$ cat config.mk
export PLATFORM = ihp-sg13g2
export DESIGN_NAME = fetch_sequencer
export DESIGN_NICKNAME = d
export VERILOG_FILES = /design/src/rtl/cpu_pkg.sv /design/src/rtl/program_counter.sv /design/src/rtl/fetch_sequencer.sv
export SDC_FILE = /design/constraint.sdc
export NUM_CORES = 1
export LEC_CHECK = 0
export BUFFER_PORTS_ARGS = -buffer_cell sg13g2_buf_2
export CORE_MARGIN = 20
export CORE_UTILIZATION = 56
export CTS_BUF_LIST = sg13g2_buf_8
export DETAILED_ROUTE_END_ITERATION = 16
export GPL_TIMING_DRIVEN = 0
export PLACE_DENSITY_LB_ADDON = 0.1
export SETUP_SLACK_MARGIN = 0.1
export SLEW_MARGIN = 15
export SYNTH_ARGS = -nofsm -noshare
export SYNTH_HDL_FRONTEND = slang
export SYNTH_SLANG_ARGS = --single-unit
$ cat constraint.sdc
create_clock -name clock -period 3.2 [get_ports clock]
set_input_delay 0.8 -clock clock [delete_from_list [all_inputs] [get_ports clock]]
set_output_delay 0.8 -clock clock [all_outputs]
set_load 0.03 [all_outputs]
$ cat src/rtl/cpu_pkg.sv
`default_nettype none
// ============================================================================
// Module      : cpu_pkg
// Description : Shared sequencer state encodings, PC width and reset vector.
// Revision    : 1.0 - initial release
// ============================================================================
package cpu_pkg;

    localparam int c_pc_w_default = 12;
    localparam int c_reset_vector = 0;

    typedef enum logic [1:0] {
        FETCH = 2'b00,
        EXEC1 = 2'b10,
        EXEC2 = 2'b01,
        HALT  = 2'b11
    } seq_state_t;

    function automatic logic is_exec(input seq_state_t s);
        return (s == EXEC1) || (s == EXEC2);
    endfunction

endpackage
`default_nettype wire

$ cat src/rtl/program_counter.sv
`default_nettype none
// ============================================================================
// Module      : program_counter
// Description : Loadable modulo-2^PC_W up-counter, load wins over count.
// Revision    : 1.0 - initial release
// ============================================================================
module program_counter
    import cpu_pkg::*;
#(
    parameter int PC_W = c_pc_w_default
) (
    input  logic            clock,
    input  logic            reset,
    input  logic            sload,
    input  logic            cnt_en,
    input  logic [PC_W-1:0] data,
    output logic [PC_W-1:0] q
);

    logic [PC_W-1:0] r_count;

    always_ff @(posedge clock or posedge reset) begin
        if (reset) begin
            r_count <= PC_W'(c_reset_vector);
        end else if (sload) begin
            r_count <= data;
        end else if (cnt_en) begin
            r_count <= r_count + 1'b1;
        end
    end

    assign q = r_count;

endmodule
`default_nettype wire

$ cat src/rtl/fetch_sequencer.sv
`default_nettype none
// ============================================================================
// Module      : fetch_sequencer
// Description : Fetch/execute sequencer with instruction register, PC and
//               retired-instruction counter.
// Revision    : 1.0 - initial release
// ============================================================================
module fetch_sequencer
    import cpu_pkg::*;
#(
    parameter int PC_W = c_pc_w_default
) (
    input  logic            clock,
    input  logic            reset,
    input  logic [15:0]     ram_q,
    input  logic            mem_wait,
    input  logic            sm_extra,
    input  logic            stop,
    input  logic            pc_sload,
    input  logic [PC_W-1:0] jump_addr,
    input  logic            pc_cnt_en,
    output logic [PC_W-1:0] ram_addr,
    output logic [PC_W-1:0] pc,
    output logic [15:0]     instruction,
    output logic [1:0]      state,
    output logic            halted,
    output logic [15:0]     retired
);

    seq_state_t      r_state;
    seq_state_t      w_next_state;
    logic [15:0]     r_instruction;
    logic [15:0]     r_retired;
    logic            w_ir_load;
    logic            w_retire;
    logic            w_in_exec;
    logic            w_pc_sload;
    logic            w_pc_cnt;
    logic [PC_W-1:0] w_pc;

    always_ff @(posedge clock or posedge reset) begin
        if (reset) begin
            r_state <= FETCH;
        end else begin
            r_state <= w_next_state;
        end
    end

    // stop outranks every other condition in every state
    always_comb begin
        w_next_state = r_state;
        w_ir_load    = 1'b0;
        w_retire     = 1'b0;
        case (r_state)
            FETCH: begin
                if (stop) begin
                    w_next_state = HALT;
                end else if (!mem_wait) begin
                    w_ir_load    = 1'b1;
                    w_next_state = EXEC1;
                end
            end
            EXEC1: begin
                if (stop) begin
                    w_next_state = HALT;
                end else if (sm_extra) begin
                    w_next_state = EXEC2;
                end else begin
                    w_next_state = FETCH;
                    w_retire     = 1'b1;
                end
            end
            EXEC2: begin
                if (stop) begin
                    w_next_state = HALT;
                end else begin
                    w_next_state = FETCH;
                    w_retire     = 1'b1;
                end
            end
            HALT: begin
                w_next_state = HALT;
            end
            default: begin
                w_next_state = FETCH;
            end
        endcase
    end

    assign w_in_exec  = is_exec(r_state);
    assign w_pc_sload = w_in_exec & pc_sload;
    assign w_pc_cnt   = w_ir_load | (w_in_exec & pc_cnt_en);

    program_counter #(
        .PC_W (PC_W)
    ) u_pc (
        .clock  (clock),
        .reset  (reset),
        .sload  (w_pc_sload),
        .cnt_en (w_pc_cnt),
        .data   (jump_addr),
        .q      (w_pc)
    );

    always_ff @(posedge clock or posedge reset) begin
        if (reset) begin
            r_instruction <= 16'h0000;
            r_retired     <= 16'h0000;
        end else begin
            if (w_ir_load) begin
                r_instruction <= ram_q;
            end
            if (w_retire) begin
                r_retired <= r_retired + 16'd1;
            end
        end
    end

    assign pc          = w_pc;
    assign ram_addr    = w_pc;
    assign instruction = r_instruction;
    assign state       = r_state;
    assign halted      = (r_state == HALT);
    assign retired     = r_retired;

endmodule
`default_nettype wire

* Yosys cells after proc, flatten, opt, wreduce, memory -nomap -nowiden *
Index checks and enable logic that the tools add are counted.
Widths: inputs -> output; s select.

cells by class
  bitwise gates (word level) = 3
  mux-type cells = 15
  add/subtract/negate cells = 2
  reduce and logical (&&, ||, !) cells = 3
  equal/unequal tests = 4

operators with widths
  operator               number
  $mux 12                2
  $add 16x1->16 const B  1
  $add 12x1->12 const B  1
  $mux 2                 4
  $pmux 2 s4             1
  $mux 1                 7
  $eq 2x2->1 const B     2
  $ne 3x3->1 const B     1
  $and 1x1->1            2
  $eq 2x1->1 const B     1
  $logic_not 2->1        1
  $pmux 1 s2             1
  $reduce_bool 2->1      1
  $logic_or 1x1->1       1
  $or 1x1->1             1

word-level totals
  input bits = 35
  flip-flop bits (word level) = 46
  output and inout port bits = 59

* Longest topological paths before layout *
Gate-level depths: netlist of the first run.

  depth after elaboration = 6
  mapped depth = 6
  depth with buffers taken out = 4

* Cells and area by module *
From an unflattened synthesis of the first run, not the netlist that was laid out.

unflattened totals
  cell total of the unflattened synthesis = 197
  area, all modules = 3,926.3 µm²

modules (own cells, without submodules)
  module           area an instance (µm²)  times used  cells an instance
  fetch_sequencer  2,781.4                 1           130
  program_counter  1,144.9                 1           67

* Least setup slack after synthesis of the first run *
OpenSTA, ideal clock, no wires.

  path type = input to register
  from = in stop
  to = reg u_pc.r_count[6] (netlist: u_pc.q[6])
  stages = 4
  slack = 1.625 ns
  arrival time = 1.443 ns
  path buffers = 0
  data required time = 3.068 ns
  cell sequence = or3_1 -> a221oi_1 -> nand3b_1 -> nand4_1

on the way
  longest elaborated chain between the ends = 4

ends and longest elaborated chain
  item                                line                   RTL
  start, declared                     fetch_sequencer.sv:18  input logic stop,
  $mux 1                              fetch_sequencer.sv:56  if (stop) begin
  $mux 1                              fetch_sequencer.sv:54  case (r_state)
  $or 1x1->1                          fetch_sequencer.sv:92  assign w_pc_cnt = w_ir_load | (w_in_exec & pc_cnt_en);
  $reduce_bool 2->1 (no source line)  -
  end signal, assigned                program_counter.sv:24  r_count <= PC_W'(c_reset_vector);
  end signal, assigned                program_counter.sv:26  r_count <= data;
  end signal, assigned                program_counter.sv:28  r_count <= r_count + 1'b1;
  end, declared                       program_counter.sv:20  logic [PC_W-1:0] r_count;

Every way passes these cells.
A chain may end at the register's enable or synchronous reset.

* Final worst setup path of the first run *
  from = in stop
  to = reg r_instruction[15] (netlist: instruction[15])

on the way
  longest elaborated chain between the ends = 2

ends and longest elaborated chain
  item                  line                    RTL
  $mux 1                fetch_sequencer.sv:56
  $mux 1                fetch_sequencer.sv:54
  end signal, assigned  fetch_sequencer.sv:111  r_instruction <= ram_q;
  end, declared         fetch_sequencer.sv:32   logic [15:0] r_instruction;

Every way passes these cells.

==> results.py, run 1 <==
metrics = {
    "logic_synthesis": {
        "synth_fp_nets": 268,
        "synth_top_area_cell": "dfrbpq_1",
        "synth_cell_types": 31,
        "yosysTopAreaCellShare_pct": 52.6,
        "synth_commonest_cells": "dfrbpq_1 (46), buf_1 (17), nand2_1 (17), nand3_1 (17), nand4_1 (17)",
        "ys_warn_count": 1,
        "ys.flop_type": "dfrbpq_1",
        "netlist_area_um2": 4280,
        "syn_inst": 233,
        "yosysMostFrequentCell": "dfrbpq_1",
        "synthTopCellsByArea": "dfrbpq_1 (53%), mux2_1 (6.8%), nand4_1 (4.3%)",
        "yosys_register_bits": 46,
        "syn_area_per_cell_um2": 18.4,
        "seq_area_frac_synth_pct": 52.6,
    },
    "floorplan": {
        "core_um2": 7220,
        "n_tap_cell": 0,
        "dieHeight_um": 127,
        "initial_core_util_pct": 59.2,
        "die_x_um": 127,
        "num_io_pins": 94,
        "fp-row-count": 22,
        "fp.dieArea_um2": 16200,
    },
    "setup_path": {
        "regToRegEndpoint": "instruction[15]",
        "worstPathMaxFanout": 8,
        "worst-r2r-setup-slack_ns": 1.60,
        "reg2reg_depth": 7,
        "setup.worst_path.end_class": "flip-flop",
        "critical_path_class": "in2reg",
        "cp-start-kind": "input port",
        "cp.arrival_ns": 1.82,
        "reg2reg_from": "state[0]",
        "crit_required_ns": 3.25,
    },
    "timing": {
        "setup_viol": 0,
        "max_slew.worst_pin.slew_ns": 0.385,
        "rsz0062_at_grt": "false",
        "hold_violations": 0,
        "clock.fmax_mhz": 566,
        "maxSlewHeadroom_pct": 84.7,
        "fin_crit_ns": 1.77,
        "tns_ns": 0,
        "post-route-period-util_pct": 55.2,
        "drv_fanout": 0,
        "timing.hold.ws_ns": 0.273,
        "slew_viol_final": 0,
        "worst_clock_skew_ns": 0.00376,
    },
    "detailed_routing": {
        "wl_per_cell_um": 25.3,
        "drc_errors": 0,
        "vias_per_cell": 5.74,
        "drt_iter0_markers": 82,
        "wl_um": 9030,
        "antenna_left": 0,
        "firstDrtPassIters": 4,
        "dr_total_vias": 2048,
    },
    "clock_network": {
        "cts_hold_buf": 0,
        "h-tree-depth": 3,
        "cts_tree": "done",
        "postCtsSetupRepairBufs": 0,
        "insertion_delay_ns": 0.17,
        "post_cts_resized": 0,
        "ctsLongestPathBuffers": 2,
        "cts_sinks": 46,
        "root_buffer": "buf_8",
        "path_clk_slew_ns": 0.03,
        "cts_buffers": 9,
    },
    "final_layout": {
        "n_antenna_cell": 0,
        "fillerInstances": 325,
        "area_delta_synth_final_pct": 28.3,
        "regArea_um2": 2250,
        "nets": 392,
        "drive_above_1_share_pct": 31.4,
        "multi_input_area_um2": 1770,
    },
    "grt": {
        "grt_max_degree": 9,
        "grt_pass1_vias": 2144,
        "grt_pass1_wl_um": 13800,
        "grt_util_all_layers_pct": 7.71,
        "overflow": 0,
        "antenna_found_initial": 0,
    },
    "hold_path": {
        "hp-class": "reg2reg",
        "hold_depth": 1,
        "min_to": "retired[15]",
        "hp-start": "retired[15]",
    },
    "placed_design": {
        "gp_congestion": 0.546,
        "io_buffers": 93,
        "dp_hpwl_um": 7360,
    },
    "pwr": {
        "peakVddDrop_mv": 5.30,
        "leakage_nw": 144,
        "p_per_area_nw_per_um2": 309,
    },
    "status": {
        "status": "finished, final reports clean",
    },
    "run": {
        "cap_violations": 0,
    },
}
registers in the layout, summed over array words and instances (netlist names):
name         count
instruction     16
retired         16
u_pc.q          12
state            2
layout by cell type, fill, tap and decap left out:
cell type,n
nand2b_2,1
a21oi_1,3
nand2b_1,1
nand3b_1,2
nor3_1,2
nand2_1,17
nor2_1,9
buf_8,11
a221oi_1,4
and4_1,2
nor4_2,1
a22oi_1,1
buf_2,97
buf_1,37
nor4_1,10
nor2b_1,2
or2_1,2
and3_1,2
nand4_1,17
o21ai_1,11
and2_1,3
nor3_2,1
xnor2_1,12
nand3_1,17
mux2_1,16
xor2_1,10
dfrbpq_1,46
inv_1,12
nor2_2,1
a21o_1,6
or3_1,1
metal layers:
metal,global-route usage (%),vias to the layer above,wire (µm)
Metal5,0,-,0
Metal1,-,1103,-
Metal4,0.206,0,215
Metal3,12.6,41,4220
Metal2,18.8,904,4600
layout make-up:
cell class	instances	share of cell area, %
flip-flops and latches	46	41.0
multi-input cells	154	32.1
repair buffers	113	18.0
clock buffers	9	3.87
plain buffers	23	3.77
inverters	10	0.991
clock inverters	2	0.198
where the power goes:
part / switching (mW) / internal, mW / total (mW)
Sequential: 0.0681 / 0.886 / 0.954
Clock: 0.138 / 0.208 / 0.347
Combinational: 0.244 / 0.154 / 0.398
how the worst max path moves through the flow:
stage	start	to	slack (ns)
after global placement	reset	u_pc.q[0]	1.04
after detailed placement	stop	instruction[7]	1.24
after CTS	stop	instruction[7]	1.43
after global routing	stop	u_pc.q[9]	1.35
final	stop	instruction[15]	1.43
after floorplan	reset	instruction[0]	1.39
cell families (layout without fill, tap and decap cells):
family	count (synthesis)	count (layout)	share of synthesized area, %
compound gates	25	25	6.36
mux	16	16	6.78
simple gates	91	91	20.6
buf+inv	33	157	6.10
flops	46	46	52.6
xor+xnor	22	22	7.46
through the flow:
stage	std cells	power, mW	util (%)	cell area [µm²]	setup WS, ns
6_report	357	1.70	76.0	5490	1.43
3_5_place_dp	346	1.36	72.9	5270	1.24
4_1_cts	357	1.71	76.0	5490	1.43
2_1_floorplan	233	1.20	-	4280	1.39
5_1_grt	357	1.77	76.0	5490	1.35
3_3_place_gp	326	1.35	70.9	5120	1.04
critical path, cell delays in order:
cell	delay, ns
buf_2	0.09
nor3_2	0.34
buf_8	0.17
buf_1	0.20
mux2_1	0.22
No activity file was read; power rests on OpenSTA's default activity.
==> run 2: changes to the inputs <==
- CORE_UTILIZATION: 56 -> 52
- clock period: 3.2 -> 1.68 ns (I/O delays scaled with it)
==> results.py, run 2 (synthesized netlist as in run 1, its figures left out) <==
metrics = {
    "floorplan": {
        "core_um2": 7850,
        "fp.dieArea_um2": 17100,
        "initial_core_util_pct": 54.6,
        "dieHeight_um": 131,
        "n_tap_cell": 0,
        "die_x_um": 131,
        "num_io_pins": 94,
        "fp-row-count": 23,
    },
    "clock_network": {
        "path_clk_slew_ns": 0.03,
        "root_buffer": "buf_8",
        "cts_sinks": 46,
        "cts_hold_buf": 0,
        "ctsLongestPathBuffers": 2,
        "cts_buffers": 9,
        "cts_tree": "done",
        "insertion_delay_ns": 0.17,
        "h-tree-depth": 3,
    },
    "setup_path": {
        "cp.arrival_ns": 1.52,
        "critPathTopFamily": "buffers and inverters",
        "setup.worst_path.end_class": "flip-flop",
        "cp_common_cell": "buf_1",
        "worst-r2r-setup-slack_ns": 0.21,
        "worst-path-stages": 8,
        "crit_required_ns": 1.73,
        "crit_path_end": "u_pc.q[8]",
        "cp-start-kind": "flip-flop",
        "crit_chain": "buf_8 -> buf_1 -> xnor2_1 -> nand2b_2 -> buf_2 -> buf_1 -> nand4_1 -> nand3_1",
        "crit_path_start": "state[0]",
        "critPathMaxStageDelay_ns": 0.24,
        "regToRegEndpoint": "u_pc.q[8]",
        "reg2reg_from": "state[0]",
        "critPathBufInv": 4,
        "worstPathMaxFanout": 8,
        "reg2reg_depth": 8,
        "timing.critical_path.slowest_stage_cell": "xnor2_1",
        "critical_path_class": "reg2reg",
    },
    "final_layout": {
        "layout_commonest_cell": "buf_2",
        "drive_above_1_share_pct": 31.0,
        "n_antenna_cell": 0,
        "postLayoutCoreUtil_pct": 70.7,
        "area_delta_synth_final_pct": 29.5,
        "fillerInstances": 384,
        "nets": 399,
        "final_cell_mix": "buf_2 (98), dfrbpq_1 (46), buf_1 (43)",
        "regArea_um2": 2250,
        "instances_no_fill": 364,
        "multi_input_area_um2": 1770,
    },
    "detailed_routing": {
        "drt_iter0_markers": 92,
        "antenna_left": 0,
        "vias_per_cell": 5.75,
        "wl_per_cell_um": 25.4,
        "wl_um": 9260,
        "dr_total_vias": 2093,
        "drc_errors": 0,
        "firstDrtPassIters": 5,
    },
    "grt": {
        "grt_pass1_wl_um": 14000,
        "grt_util_all_layers_pct": 7.27,
        "overflow": 0,
        "antenna_found_initial": 0,
        "grt_max_degree": 9,
        "grt_pass1_vias": 2126,
    },
    "timing": {
        "rsz0062_at_grt": "false",
        "max_slew.worst_pin.slew_ns": 0.366,
        "setup_viol": 0,
        "drv_fanout": 0,
        "post-route-period-util_pct": 87.3,
        "slew_viol_final": 0,
        "clock.fmax_mhz": 682,
        "hold_violations": 0,
        "worst_clock_skew_ns": 0.00284,
        "maxSlewHeadroom_pct": 85.4,
        "fin_crit_ns": 1.47,
    },
    "run": {
        "cap_violations": 0,
    },
    "placed_design": {
        "placedCellCount": 345,
        "dp_hpwl_um": 7350,
        "io_buffers": 93,
        "gp_congestion": 0.593,
    },
    "status": {
        "status": "finished, final reports clean",
    },
    "pwr": {
        "power.total_mw": 3.25,
        "p_per_area_nw_per_um2": 585,
        "leakage_nw": 178,
        "peakVddDrop_mv": 5.57,
    },
    "hold_path": {
        "hp-class": "reg2reg",
    },
}
## run 2: worst register-to-register path, stage by stage, from the launching register on
cell and delay [ns]:
dfrbpq_1 0.21, buf_8 0.09, buf_1 0.14, xnor2_1 0.24, nand2b_2 0.18, buf_2 0.09, buf_1 0.17, nand4_1 0.16
nand3_1 0.07
## run 2: repair_timing
action                     CTS  global route
resized for setup            0             1
pin swaps                    1             1
setup buffers                1             7
setup endpoints to repair    8             8
## run 2: routing by layer
| metal | share of wire, % | global-route usage [%] | wire length, µm |
|---|---|---|---|
| Metal2 | 51 | 17.7 | 4750 |
| Metal3 | 48 | 12.1 | 4420 |
| Metal4 | 0.88 | 0 | 81 |
| Metal5 | 0 | 0 | 0 |
## run 2: final cells by class
cell class | count | area share, %
sequential | 46 | 40.6
multi-input combinational | 154 | 31.8
timing repair buffer | 120 | 18.8
clock buffer | 9 | 3.83
buffer | 23 | 3.73
inverter | 10 | 0.982
clock inverter | 2 | 0.196
## run 2: power by group
part / total (mW) / internal (mW) / switching, mW
clock network: 0.666 / 0.397 / 0.269
logic: 0.764 / 0.294 / 0.471
registers: 1.81 / 1.69 / 0.127
total: 3.25 / 2.38 / 0.867
## run 2: through the flow
step	setup WS, ns	area (µm²)	hold WS [ns]	setup TNS [ns]
finish	0.214	5540	0.276	0
detailed placement	0.0826	5260	0.273	0
CTS	0.119	5490	0.280	0
floorplan	0.249	4280	0.347	0
global placement	-0.126	5120	0.265	-5.55
global route	0.0789	5540	0.296	0
## run 2: worst min path at each step
stage | slack (ns) | depth (start not counted) | end | from
CTS | 0.28 | 1 | retired[15] | retired[15]
global placement | 0.26 | 1 | retired[15] | retired[15]
finish | 0.28 | 1 | retired[15] | retired[15]
global route | 0.30 | 1 | retired[15] | retired[15]
detailed placement | 0.27 | 1 | retired[15] | retired[15]
floorplan | 0.35 | 1 | retired[15] | retired[15]
